<file path="src/rtl/esc_spi_pkg.sv">
// Shared constants and helpers for the ESC SPI access master.
// Holds the opcodes, the FSM state encodings and the maximum frame length.
// It also provides helpers that build the MOSI frame and give the header length.
package esc_spi_pkg;

  localparam logic [7:0] OP_READ      = 8'h03;
  localparam logic [7:0] OP_FAST_READ = 8'h0B;
  localparam logic [7:0] OP_WRITE     = 8'h02;

  // Longest frame: opcode + 2 addr + dummy + 4 data bytes
  localparam int unsigned MAX_FRAME_BITS = 64;
  localparam int unsigned BIT_CNT_W      = 7;

  localparam logic [2:0] ST_IDLE     = 3'd0;
  localparam logic [2:0] ST_CS_SETUP = 3'd1;
  localparam logic [2:0] ST_SHIFT    = 3'd2;
  localparam logic [2:0] ST_CS_HOLD  = 3'd3;
  localparam logic [2:0] ST_GAP      = 3'd4;

  // Left-aligned MOSI frame. Bits past the real frame length are never shifted out.
  function automatic logic [MAX_FRAME_BITS-1:0] build_frame(
    input logic        write,
    input logic        fast,
    input logic [15:0] addr,
    input logic [31:0] wdata
  );
    if (write)
      build_frame = {OP_WRITE, addr, wdata[7:0], wdata[15:8], wdata[23:16], wdata[31:24], 8'h00};
    else if (fast)
      build_frame = {OP_FAST_READ, addr, 40'h0};
    else
      build_frame = {OP_READ, addr, 40'h0};
  endfunction

  // Bits before the first data bit. Fast reads add the dummy byte.
  function automatic logic [BIT_CNT_W-1:0] header_bits(input logic write, input logic fast);
    header_bits = (!write && fast) ? BIT_CNT_W'(32) : BIT_CNT_W'(24);
  endfunction

endpackage

</file>
<file path="src/rtl/esc_spi_sclk_gen.sv">
// SCLK generator: the level toggles every CLK_DIV clk cycles while en is high.
// The rise_c and fall_c strobes mark the clk edge at which SCLK goes high or low.
// Ports: clk, reset (async, active high), en, sclk (registered level), rise_c, fall_c.
module esc_spi_sclk_gen #(
  parameter int unsigned CLK_DIV = 4
) (
  input  logic clk,
  input  logic reset,
  input  logic en,
  output logic sclk,
  output logic rise_c,
  output logic fall_c
);

  localparam int unsigned CNT_W = (CLK_DIV > 2) ? $clog2(CLK_DIV) : 1;

  logic [CNT_W-1:0] cnt;
  logic             term_c;

  assign term_c = en && (cnt == CNT_W'(CLK_DIV - 1));
  assign rise_c = term_c && !sclk;
  assign fall_c = term_c && sclk;

  // Half-period counter. Disabling the generator parks SCLK low with a fresh count.
  always_ff @(posedge clk or posedge reset) begin
    if (reset) begin
      cnt  <= '0;
      sclk <= 1'b0;
    end else if (!en) begin
      cnt  <= '0;
      sclk <= 1'b0;
    end else if (term_c) begin
      cnt  <= '0;
      sclk <= ~sclk;
    end else begin
      cnt  <= cnt + 1'b1;
    end
  end

endmodule

</file>
<file path="src/rtl/esc_spi_access_master.sv">
// SPI command engine for the ESC SPI port (LAN9252 style, SPI mode 0).
// It takes register read and write requests on a valid/ready interface and serialises them as:
//   opcode, addr[15:8], addr[7:0], [dummy], data bytes, each byte MSB first.
// Read data is returned with resp_valid.
// Build option: define ESC_SPI_FAST_READ_EN to use opcode 0x0B plus one dummy byte for reads.
// Ports:
//   clk, reset          clock and asynchronous active-high reset
//   req_valid/ready     request handshake; req_write, req_addr, req_len, req_wdata are the fields
//   resp_valid          one-cycle pulse at transaction end, with resp_rdata (0 for writes)
//   busy                high from accept until the inter-frame gap ends
//   esc_eepdone         asynchronous EEPROM-loaded flag; blocks new accepts while low
//   spi_sclk/cs_n/mosi  SPI outputs; spi_miso is the SPI input
module esc_spi_access_master
  import esc_spi_pkg::*;
#(
  parameter int unsigned CLK_DIV = 4,
  parameter int unsigned CS_GAP  = 8
) (
  input  logic        clk,
  input  logic        reset,
  input  logic        req_valid,
  output logic        req_ready,
  input  logic        req_write,
  input  logic [15:0] req_addr,
  input  logic [1:0]  req_len,
  input  logic [31:0] req_wdata,
  output logic        resp_valid,
  output logic [31:0] resp_rdata,
  output logic        busy,
  input  logic        esc_eepdone,
  output logic        spi_sclk,
  output logic        spi_cs_n,
  output logic        spi_mosi,
  input  logic        spi_miso
);

`ifdef ESC_SPI_FAST_READ_EN
  localparam logic FAST_READ = 1'b1;
`else
  localparam logic FAST_READ = 1'b0;
`endif

  localparam int unsigned PH_W = 16;

  logic [2:0]                state, state_nxt;
  logic [PH_W-1:0]           ph_cnt;
  logic                      eep_s1, eep_s2;
  logic [MAX_FRAME_BITS-1:0] tx_sr;
  logic [BIT_CNT_W-1:0]      bit_cnt, frame_bits, hdr_bits;
  logic                      is_write;
  logic [31:0]               rx_data;

  logic                      accept_c, sclk_en_c, rise_c, fall_c;
  logic                      last_bit_c, hold_end_c;
  logic [MAX_FRAME_BITS-1:0] frame_c;
  logic [BIT_CNT_W-1:0]      hdr_c, len_bits_c;
  logic [4:0]                data_off_c, rx_idx_c;

  assign accept_c   = req_valid && req_ready;
  assign sclk_en_c  = (state == ST_SHIFT);
  assign frame_c    = build_frame(req_write, FAST_READ, req_addr, req_wdata);
  assign hdr_c      = header_bits(req_write, FAST_READ);
  assign len_bits_c = {1'b0, ({1'b0, req_len} + 3'd1), 3'b000};
  assign last_bit_c = fall_c && (bit_cnt == frame_bits - BIT_CNT_W'(1));
  assign hold_end_c = (state == ST_CS_HOLD) && (ph_cnt == PH_W'(CLK_DIV - 1));
  // Data bytes arrive byte0 first and MSB first. The bit offset maps to {byte, 7-bit}.
  assign data_off_c = 5'(bit_cnt - hdr_bits);
  assign rx_idx_c   = {data_off_c[4:3], ~data_off_c[2:0]};

  esc_spi_sclk_gen #(.CLK_DIV(CLK_DIV)) u_sclk_gen (
    .clk    (clk),
    .reset  (reset),
    .en     (sclk_en_c),
    .sclk   (spi_sclk),
    .rise_c (rise_c),
    .fall_c (fall_c)
  );

  // State register
  always_ff @(posedge clk or posedge reset) begin
    if (reset) state <= ST_IDLE;
    else       state <= state_nxt;
  end

  // Next-state logic
  always_comb begin
    state_nxt = state;
    case (state)
      ST_IDLE:     if (accept_c)                         state_nxt = ST_CS_SETUP;
      ST_CS_SETUP: if (ph_cnt == PH_W'(CLK_DIV - 1))     state_nxt = ST_SHIFT;
      ST_SHIFT:    if (last_bit_c)                       state_nxt = ST_CS_HOLD;
      ST_CS_HOLD:  if (hold_end_c)                       state_nxt = ST_GAP;
      ST_GAP:      if (ph_cnt == PH_W'(CS_GAP - 1))      state_nxt = ST_IDLE;
      default:                                           state_nxt = ST_IDLE;
    endcase
  end

  // Phase counter for the setup, hold and gap intervals. It restarts on every state change.
  always_ff @(posedge clk or posedge reset) begin
    if (reset)                                          ph_cnt <= '0;
    else if (state_nxt != state)                        ph_cnt <= '0;
    else if (state != ST_IDLE && state != ST_SHIFT)     ph_cnt <= ph_cnt + 1'b1;
  end

  // Datapath and registered outputs
  always_ff @(posedge clk or posedge reset) begin
    if (reset) begin
      eep_s1     <= 1'b0;
      eep_s2     <= 1'b0;
      req_ready  <= 1'b0;
      busy       <= 1'b0;
      resp_valid <= 1'b0;
      resp_rdata <= '0;
      spi_cs_n   <= 1'b1;
      spi_mosi   <= 1'b0;
      tx_sr      <= '0;
      bit_cnt    <= '0;
      frame_bits <= '0;
      hdr_bits   <= '0;
      is_write   <= 1'b0;
      rx_data    <= '0;
    end else begin
      resp_valid <= 1'b0;
      eep_s1     <= esc_eepdone;
      eep_s2     <= eep_s1;
      // Registered form of (state==IDLE && eep_s2), one cycle ahead of use
      req_ready  <= (state_nxt == ST_IDLE) && eep_s1;
      busy       <= (state_nxt != ST_IDLE);

      if (accept_c) begin
        tx_sr      <= frame_c;
        spi_mosi   <= frame_c[MAX_FRAME_BITS-1];
        spi_cs_n   <= 1'b0;
        bit_cnt    <= '0;
        hdr_bits   <= hdr_c;
        frame_bits <= hdr_c + len_bits_c;
        is_write   <= req_write;
        rx_data    <= '0;
      end

      // MISO is only captured during read data bits
      if (rise_c && !is_write && (bit_cnt >= hdr_bits))
        rx_data[rx_idx_c] <= spi_miso;

      if (fall_c) begin
        bit_cnt  <= bit_cnt + 1'b1;
        tx_sr    <= tx_sr << 1;
        spi_mosi <= last_bit_c ? 1'b0 : tx_sr[MAX_FRAME_BITS-2];
      end

      if (hold_end_c) begin
        spi_cs_n   <= 1'b1;
        resp_valid <= 1'b1;
        resp_rdata <= is_write ? 32'h0 : rx_data;
      end
    end
  end

endmodule

</file>
<file path="config.mk">
export PLATFORM = asap7
export DESIGN_NAME = esc_spi_access_master
export DESIGN_NICKNAME = d
export VERILOG_FILES = /design/src/rtl/esc_spi_pkg.sv /design/src/rtl/esc_spi_sclk_gen.sv /design/src/rtl/esc_spi_access_master.sv
export SDC_FILE = /design/constraint.sdc
export NUM_CORES = 1
export LEC_CHECK = 0
export BUFFER_PORTS_ARGS = -buffer_cell BUFx2_ASAP7_75t_R
export CORE_MARGIN = 1
export CORE_UTILIZATION = 55
export CORNER = TC
export CTS_BUF_LIST = BUFx8_ASAP7_75t_R
export DETAILED_ROUTE_END_ITERATION = 8
export PLACE_DENSITY = 0.8
export SYNTH_ARGS = -nofsm -noshare
export SYNTH_HDL_FRONTEND = slang
export SYNTH_SLANG_ARGS = --single-unit
</file>
<file path="constraint.sdc">
# times in ps, capacitances in fF
create_clock -name clk -period 670 [get_ports clk]
set_input_delay 100.5 -clock clk [delete_from_list [all_inputs] [get_ports clk]]
set_output_delay 100.5 -clock clk [all_outputs]
set_load 1 [all_outputs]
</file>
==> impl_metrics.toml, run 1 <==
[outcome]
status = "complete, no violations"

[worst_setup_path]
start_kind = "flop"
critical_path_arrival_ps = 441
reg2regPathDepth = 5
path_class = "reg2reg"
cp.required_ps = 726
crit_fanout = 34
critPathCaptureType = "flop"

[sta]
maxSlewViolCount = 0
relSlewSlack_pct = 19.7
rsz0062_at_grt = "false"
worst_slack_ps = 286
tns_ps = 0
finalClockSkew_ps = 4.71
fin_crit_sh_pct = 57.4
setup_viol = 0
finalHoldViolCount = 0
fmax_mhz = 2600
min_period_ps = 384
tightest_slew_ps = 257
fin_hold_ws_ps = 36.5

[placed_design]
dpl_worst_slack_ps = 294
gp_congestion = 0.548
place_hpwl_mm = 1.44
place.port_buffers = 93

[clocking]
cts_setup_buffers = 0
numCtsBuffers = 17
clkLatencyLatePin_ps = 64
cts_resized = 0
cts_tree = "built"
cts_root_buf = "BUFx8"
clkSlewWorstSetupHoldPaths_ps = 19
cts_max_level = 4
clockBufferDepth = 2
cts.sinks = 158
cts_hold_buffers = 0

[drt]
drt-total-wl_mm = 2.12
avgViaCountPerCell = 7.14
first_iter_violations = 342
antenna_left = 0
first_pass_iters = 4
wire_per_inst_um = 1.82
vias = 8337
drc_errors = 0

[floorplanning]
ios = 94
die-height_um = 16.9
die_x_um = 16.9
initial_core_util_pct = 56.2
die-area_sq_um = 285
fp-row-count = 54
coreArea_sq_um = 217

[power]
p_total_mw = 0.416
power.density_nw_per_um2 = 3010
ir_drop_mv = 1.83
netSwitchingPower_mw = 0.130
p_int_mw = 0.286
comb_power_share_pct = 5.1
swShare_pct = 31.2
cellLeakagePower_nw = 110
pwr-share-seq_pct = 44.1
clkPwrFrac_pct = 50.8

[cells_and_area]
drive_gt1_share_pct = 26.5
fin_util_pct = 63.8
layout_common_cells = "DFFASRHQNx1 (158), TIEHIx1 (158), INVx1 (111), BUFx2 (93), OA211x2 (69)"
area_growth_pct = 13.5
fillers = 1179
n_antenna_cell = 0
fin_nets = 1102

[hold_path]
min_path_type = "in2reg"
hold_depth = 1

[synth]
ys_warn_count = 1
yosysSeqAreaShare_pct = 49.2
postSynthAreaPerCell_sq_um = 0.146
yosysUniqueCellTypes = 41
synth_area_sq_um = 122
yosys_most_used_dff = "DFFASRHQNx1"
synth-seq-cells = 158
async_flop_share_pct = 100
synthesis.instances = 836

[grt]
grt_first_pass_wirelength_mm = 3.52
grt_pass1_vias = 7598
grt_max_degree = 90
track_usage_pct = 9.20
globalRouteOverflowTotal = 0

[flow_run]
drv_cap = 0
## synthesized netlist by cell type (all sizes together), types with 25 or more instances
cell	count	share of area (%)
AND2	25	1.8
AND3	48	3.4
AND4	30	2.5
AO21	67	5.0
AOI21	49	4.7
BUF	65	4.8
DFFASRHQN	158	49
INV	118	4.3
NAND2	36	2.6
NOR2	25	1.8
OA211	69	6.6
OR3	58	4.2
## layer usage
metal	GRT usage, %	up-vias	routed length [um]
M1	-	3139	-
M2	21.7	4616	790
M3	18.6	513	1060
M4	2.46	69	207
M5	2.39	0	62
M6	0	0	0
M7	0	-	0
## state kept, by name, indices dropped and copies added (netlist names)
register	cells
bit_cnt	7
busy	1
resp_valid	1
spi_cs_n	1
u_sclk_gen.cnt	2
resp_rdata	32
is_write	1
eep_s1	1
req_ready	1
tx_sr	55
spi_mosi	1
state	3
u_sclk_gen.sclk	1
frame_bits	3
rx_data	32
ph_cnt	16
## through the flow
stage / area (sq um) / instances
5_1_grt: 138 / 1167
3_3_place_gp: 133 / 1135
6_report: 138 / 1167
3_5_place_dp: 133 / 1135
2_1_floorplan: 129 / 993
4_1_cts: 138 / 1167
## cell families after synthesis
| kind of cell | Yosys count | synth area share, % |
|---|---|---|
| AOI/OAI and AO/OA | 230 | 20.8 |
| xor gates and xnor gates | 15 | 1.98 |
| buffers and inverters | 183 | 9.10 |
| DFF | 158 | 49.2 |
| other | 1 | 0.0359 |
| and+or+nand+nor | 249 | 18.9 |
## critical path, cell delays in order (launching register included)
cell and delay, ps:
DFFASRHQNx1 79, AND4x1 51, AND3x1 32, AND4x2 83, INVx2 78, AO21x1 39
## power groups by stage
stage               registers, mW  logic, mW  clock network, mW
global route                0.183     0.0229              0.222
global placement            0.188     0.0208                  0
CTS                         0.183     0.0209              0.213
floorplan                   0.189     0.0136                  0
detailed placement          0.188     0.0209                  0
finish                      0.183     0.0211              0.211
## layout make-up
type | instances | area, sq um | area share, %
Sequential cell | 158 | 59.9 | 43.3
Multi-Input combinational cell | 494 | 50.7 | 36.7
Timing Repair Buffer | 99 | 7.36 | 5.33
Clock buffer | 17 | 2.97 | 2.15
Tie cell | 158 | 6.91 | 5.00
Clock inverter | 15 | 1.81 | 1.31
Tap cell | 108 | 3.15 | 2.28
Inverter | 118 | 5.34 | 3.86
## path summary, 6_finish.rpt
kind	start	endpoint	slack, ps
worst max register to register	ph_cnt[7]	resp_rdata[26]	286
worst min register to register	tx_sr[36]	tx_sr[37]	52
min in group asynchronous	reset	tx_sr[47]	63
worst min-delay path	esc_eepdone	eep_s1	37
worst max-delay path	ph_cnt[7]	resp_rdata[26]	286
max in group asynchronous	reset	ph_cnt[11]	448
No activity file was read; power rests on OpenSTA's default activity.
==> run 2: changes to the inputs <==
--- a/config.mk
+++ b/config.mk
@@ -5,13 +5,14 @@
 export SDC_FILE = /design/constraint.sdc
 export NUM_CORES = 1
 export LEC_CHECK = 0
+export ABC_AREA = 1
 export BUFFER_PORTS_ARGS = -buffer_cell BUFx2_ASAP7_75t_R
 export CORE_MARGIN = 1
 export CORE_UTILIZATION = 55
 export CORNER = TC
 export CTS_BUF_LIST = BUFx8_ASAP7_75t_R
 export DETAILED_ROUTE_END_ITERATION = 8
-export PLACE_DENSITY = 0.8
+export PLACE_DENSITY = 0.79
 export SYNTH_ARGS = -nofsm -noshare
 export SYNTH_HDL_FRONTEND = slang
 export SYNTH_SLANG_ARGS = --single-unit
==> constraint.sdc (replaced) <==
# times in ps, capacitances in fF
create_clock -name clk -period 325 [get_ports clk]
set_input_delay 48.75 -clock clk [delete_from_list [all_inputs] [get_ports clk]]
set_output_delay 48.75 -clock clk [all_outputs]
set_load 1 [all_outputs]
==> run 2 against run 1 <==
Compared with the run above: first-iteration DRC count down 18%; critical path depth up 3; wire length up 2.5%; sequential share of layout area down 3.1 points; synthesized cell count up 6.0%; cell count up 7.9%; clock power up 120%; critical endpoint is now bit_cnt[5]; largest power group unchanged.
==> impl_metrics.toml, run 2 <==
[outcome]
status = "complete, no violations"

[sta]
finalClockSkew_ps = 4.89
setup_viol = 0
maxSlewViolCount = 0
tns_ps = 0
rsz0062_at_grt = "false"
finalHoldViolCount = 0
relSlewSlack_pct = 53.1
tightest_slew_ps = 150
fin_crit_sh_pct = 95.5
fmax_mhz = 3220
min_period_ps = 310

[placed_design]
place_hpwl_mm = 1.61
place.port_buffers = 93
dpl_cell_area_sq_um = 143
gp_congestion = 0.543
post-place-cells = 1224

[grt]
gr-usage-m2_pct = 20.8
grt.busiest_layer = "M2"
track_usage_pct = 9.19
m4_usage_pct = 2.47
globalRouteOverflowTotal = 0
m3_usage_pct = 19.2
grt_first_pass_wirelength_mm = 3.65
grt_pass1_vias = 7878
grt_max_degree = 58

[drt]
drc_errors = 0
avgViaCountPerCell = 6.69
first_pass_iters = 4
first_iter_violations = 279
drt-total-wl_mm = 2.17
antenna_left = 0
vias = 8422
wire_per_inst_um = 1.73

[synth]
synth_top_area_share_pct = 47.2
yosys_most_used_dff = "DFFASRHQNx1"
synth_area_leaders = "DFFASRHQNx1 (47%), AND3x1 (7.3%), NOR2x1 (6.1%), AO221x1 (5.5%), AO21x1 (5.1%)"
yosysMostFrequentCell = "DFFASRHQNx1"
yosysTopAreaCell = "DFFASRHQNx1"
synthAdderAreaFrac_pct = 0
synthesis.instances = 886
synth_simple_gate_area_share_pct = 25.4
synth-seq-cells = 158
async_flop_share_pct = 100
synth_area_sq_um = 127
synth_comb_area_leader = "simple AND/OR/NAND/NOR gates"
yosys.area_share.xor_xnor_pct = 2.28
ys_top_cells_by_count = "DFFASRHQNx1 (158), INVx1 (135), AND3x1 (106)"
yosysUniqueCellTypes = 34
synth-compound-area-share_pct = 15.9
postSynthAreaPerCell_sq_um = 0.143
ys_warn_count = 1
yosysSeqAreaShare_pct = 47.2

[worst_setup_path]
critPathBufInv = 3
critPathCaptureType = "flop"
cp.required_ps = 371
start_kind = "flop"
cp_slowest_stage_delay_ps = 73
crit_family = "simple AND/OR/NAND/NOR gates"
critical_path_arrival_ps = 356
cp_common_cell = "NOR2x1"
crit_slowest_cell = "DFFASRHQNx1"
crit_fanout = 31
crit_chain = "BUFx3 > NAND3x1 > NOR2x1 > NOR2x1 > BUFx4f > INVx3 > NAND2x1 > AND2x2"
path_class = "reg2reg"

[cells_and_area]
final_area_sq_um = 149
area_growth_pct = 17.3
final-seq-area_sq_um = 59.9
n_antenna_cell = 0
fin_nets = 1192
reg.largest.list = "tx_sr x55, resp_rdata x32, rx_data x32"
layout_common_cells = "DFFASRHQNx1 (158), TIEHIx1 (158), INVx1 (134), AND3x1 (106), BUFx2 (96)"
largest_reg_flops = 55
fillers = 1131
regMostFlops = "tx_sr"
drive_gt1_share_pct = 20.5
stdcell_count = 1259
multiInputGateArea_sq_um = 55.3

[clocking]
clkSlewWorstSetupHoldPaths_ps = 19
numCtsBuffers = 17
cts_root_buf = "BUFx8"
cts_setup_buffers = 0
clockBufferDepth = 2
cts.sinks = 158
cts_max_level = 4
clkLatencyLatePin_ps = 65
cts_tree = "built"

[floorplanning]
initial_core_util_pct = 56.5
coreArea_sq_um = 225
fp-row-count = 55
ios = 94
die_x_um = 17.2
die-height_um = 17.2
die-area_sq_um = 295

[power]
swShare_pct = 34.0
netSwitchingPower_mw = 0.297
power.density_nw_per_um2 = 5860
p_int_mw = 0.575
pwr-share-seq_pct = 40.3
ir_drop_mv = 3.38
comb_power_share_pct = 5.6
clkPwrFrac_pct = 54.1
cellLeakagePower_nw = 117

[flow_run]
drv_cap = 0

[hold_path]
min_path_type = "in2reg"
run 2: power groups by stage:
stage                     Combinational (mW)  Clock (mW)  Sequential, mW
after global placement                0.0472           0           0.362
final                                 0.0487       0.472           0.351
after global routing                  0.0527       0.493           0.351
after detailed placement              0.0476           0           0.362
after floorplan                       0.0309           0           0.362
after CTS                             0.0480       0.477           0.351
run 2: worst paths after layout:
path | start | end | slack, ps | depth (start not counted)
worst max-delay path | state[2] | bit_cnt[5] | 15 | 8
worst min-delay path | req_len[1] | frame_bits[4] | 4 | 2
worst max register to register | state[2] | bit_cnt[5] | 15 | 8
worst min register to register | tx_sr[56] | tx_sr[57] | 56 | 1
max in group asynchronous | reset | ph_cnt[14] | 212 | 3
min in group asynchronous | reset | rx_data[31] | 9 | 2
run 2: per-stage QoR:
stage          util, %  hold WS (ps)  setup slack (ps)  total power [mW]
2_1_floorplan        -          38.4              28.2             0.393
3_3_place_gp      63.5          54.3              9.89             0.409
3_5_place_dp      63.5          54.3              6.20             0.409
4_1_cts           66.2          1.88              7.67             0.877
5_1_grt           66.2         0.641              7.09             0.897
6_report          66.2          3.84              14.8             0.872
run 2: logic make-up after synthesis:
kind of cell / after synthesis
DFF: 158
other: 1
and+or+nand+nor: 327
AOI/OAI and AO/OA: 176
xor gates and xnor gates: 18
buffers and inverters: 206
run 2: metal layers:
layer  up-vias  wire (um)
M2        4594        769
M5           0         68
M7           -          0
M3         497       1130
M4          73        207
M6           0          0
M1        3258          -
run 2: what timing repair did:
action | CTS | global route
gates cloned | 0 | 0
hold buffers | 2 | 1
endpoints found under the setup margin | 1 | 1
hold endpoints to repair | 1 | 1
resized for setup | 1 | 1
run 2: final cells by class:
type / instances / share of cell area, %
tie: 158 / 4.65
clock inverter: 15 / 1.91
inverter: 138 / 4.13
tap: 110 / 2.16
clock buffer: 17 / 2.00
timing repair buffer: 142 / 7.74
multi-input combinational: 521 / 37.1
sequential: 158 / 40.3
==> run 3: changes to the inputs <==
--- a/config.mk
+++ b/config.mk
@@ -8,11 +8,12 @@
 export ABC_AREA = 1
 export BUFFER_PORTS_ARGS = -buffer_cell BUFx2_ASAP7_75t_R
 export CORE_MARGIN = 1
-export CORE_UTILIZATION = 55
+export CORE_UTILIZATION = 60
 export CORNER = TC
 export CTS_BUF_LIST = BUFx8_ASAP7_75t_R
 export DETAILED_ROUTE_END_ITERATION = 8
-export PLACE_DENSITY = 0.79
+export PLACE_DENSITY = 0.82
+export REMOVE_ABC_BUFFERS = 1
 export SYNTH_ARGS = -nofsm -noshare
 export SYNTH_HDL_FRONTEND = slang
 export SYNTH_SLANG_ARGS = --single-unit
==> constraint.sdc (replaced) <==
# times in ps, capacitances in fF
create_clock -name clk -period 370 [get_ports clk]
set_input_delay 55.5 -clock clk [delete_from_list [all_inputs] [get_ports clk]]
set_output_delay 55.5 -clock clk [all_outputs]
set_load 1 [all_outputs]
==> run 3 against run 2 <==
Compared with the run above: clock skew up 0.45 ps; flip-flop and latch count stayed put; register-to-register slack about the same; non-clock buffer count is 30 lower; final area down 2.1%; utilization up 4.1 points; setup slack worse by 1.2 ps; sequential share of layout area up 0.85 points; die area shrank 7.4%; total power decreased by 13%; critical path type unchanged; largest power group unchanged.
==> impl_metrics.toml, run 3 (synthesized netlist as in run 2, its figures left out) <==
[flow_run]
drv_cap = 0

[worst_setup_path]
cp_slowest_stage_delay_ps = 89
cp_common_cell = "NAND2x2"
critical_path_arrival_ps = 402
crit_slowest_cell = "DFFASRHQNx1"
cp.required_ps = 415
start_kind = "flop"
crit_fanout = 57
path_class = "reg2reg"
crit_chain = "NAND2x2 > NOR2x2 > NAND2x2 > BUFx4 > AND3x1 > AO221x1"
r2r-start = "state[2]"
critPathCaptureType = "flop"
crit_family = "simple AND/OR/NAND/NOR gates"
reg2reg_to = "tx_sr[35]"
reg2regPathDepth = 6
timing.reg2reg.setup_slack_ps = 14
critPathBufInv = 1

[drt]
wire_per_inst_um = 1.77
m2Wirelength_um = 712
first_pass_iters = 4
avgViaCountPerCell = 6.97
m3WireLength_mm = 1.14
drt-total-wl_mm = 2.17
drc_errors = 0
first_iter_violations = 403
wl_m4_um = 247
antenna_left = 0
vias = 8539

[cells_and_area]
regMostFlops = "tx_sr"
layout_common_cells = "DFFASRHQNx1 (158), TIEHIx1 (158), INVx1 (133), AND3x1 (106), BUFx2 (94)"
n_antenna_cell = 0
fin_nets = 1162
final_area_sq_um = 146
largest_reg_flops = 55
stdcell_count = 1225
drive_gt1_share_pct = 18.5
area_growth_pct = 14.9
reg.largest.list = "tx_sr x55, resp_rdata x32, rx_data x32"

[floorplanning]
die_x_um = 16.5
initial_core_util_pct = 61.2
die-area_sq_um = 273
ios = 94
die-height_um = 16.5
coreArea_sq_um = 207
fp-row-count = 53

[sta]
setup_viol = 0
tightest_slew_ps = 159
finalHoldViolCount = 0
maxSlewViolCount = 0
finalClockSkew_ps = 5.34
worst_slack_ps = 13.6
fin_crit_sh_pct = 96.3
relSlewSlack_pct = 50.3
fmax_mhz = 2810
rsz0062_at_grt = "false"
min_period_ps = 356

[clocking]
numCtsBuffers = 17
cts_root_buf = "BUFx8"
clkLatencyLatePin_ps = 65
cts_setup_buffers = 0
cts_max_level = 4
clkSlewWorstSetupHoldPaths_ps = 20
cts.sinks = 158
clockBufferDepth = 2
cts_tree = "built"

[placed_design]
gp_congestion = 0.554
dpl_cell_area_sq_um = 140
dpl_worst_slack_ps = 22.2
post-place-cells = 1192
place_hpwl_mm = 1.49
place.port_buffers = 93

[grt]
globalRouteOverflowTotal = 0
grt_pass1_vias = 8040
grt_max_degree = 75
track_usage_pct = 9.80
grt_first_pass_wirelength_mm = 3.65

[hold_path]
hold_start = "esc_eepdone"
whs_endpoint = "eep_s1"
min_path_type = "in2reg"
hold_depth = 2

[outcome]
status = "complete, no violations"

[power]
power.density_nw_per_um2 = 5190
ir_drop_mv = 3.27
cellLeakagePower_nw = 110
==> run 3: what timing repair did <==
action,CTS,global route
endpoints found under the setup margin,0,2
hold buffers,1,0
hold endpoints to repair,1,0
resized for setup,0,1
==> run 3: worst max path at each step <==
| stage | startpoint | end | cells past startpoint |
|---|---|---|---|
| floorplan | reset | spi_cs_n | 1 |
| global placement | state[2] | tx_sr[20] | 6 |
| detailed placement | state[2] | tx_sr[24] | 6 |
| CTS | state[1] | bit_cnt[5] | 8 |
| global route | state[1] | bit_cnt[5] | 8 |
| finish | state[2] | tx_sr[35] | 6 |
==> run 3: per-stage QoR <==
stage	hold WS [ps]	TNS, ps	utilization (%)	power (mW)
2_1_floorplan	45.1	-29197	-	0.343
3_3_place_gp	59.6	0	67.5	0.358
3_5_place_dp	59.6	0	67.5	0.358
4_1_cts	5.03	0	70.3	0.757
5_1_grt	3.55	0	70.3	0.775
6_report	6.29	0	70.3	0.756
==> run 3: area by class of cell <==
| cell class | instances | area [sq um] |
|---|---|---|
| repair buffers | 112 | 8.68 |
| multi-input cells | 521 | 55.3 |
| clock buffers | 18 | 3.15 |
| tie cells | 158 | 6.91 |
| inverters | 138 | 6.14 |
| clock inverters | 14 | 2.57 |
| flip-flops and latches | 158 | 59.9 |
| well taps | 106 | 3.09 |
| fillers | 1046 | 61.4 |
==> run 3: report_power, final <==
group,switching [mW],internal (mW)
registers,0.00131,0.307
logic,0.0301,0.0112
clock network,0.216,0.190
==> run 3: per-layer routing <==
metal	GRT usage, %	share of wire, %	vias up
M7	0	0	-
M6	0	0	0
M5	3.06	3.5	0
M4	2.66	11	78
M3	20.5	52	649
M2	21.9	33	4614
M1	-	-	3198
==> run 3: worst reg2reg max path: cells and delay by family, from the launching register on <==
kind	cells	stage delay, ps
AND/OR/NAND/NOR	4	173
buffers and inverters	1	55
AO/OA/AOI/OAI	1	22
flip-flops	1	89
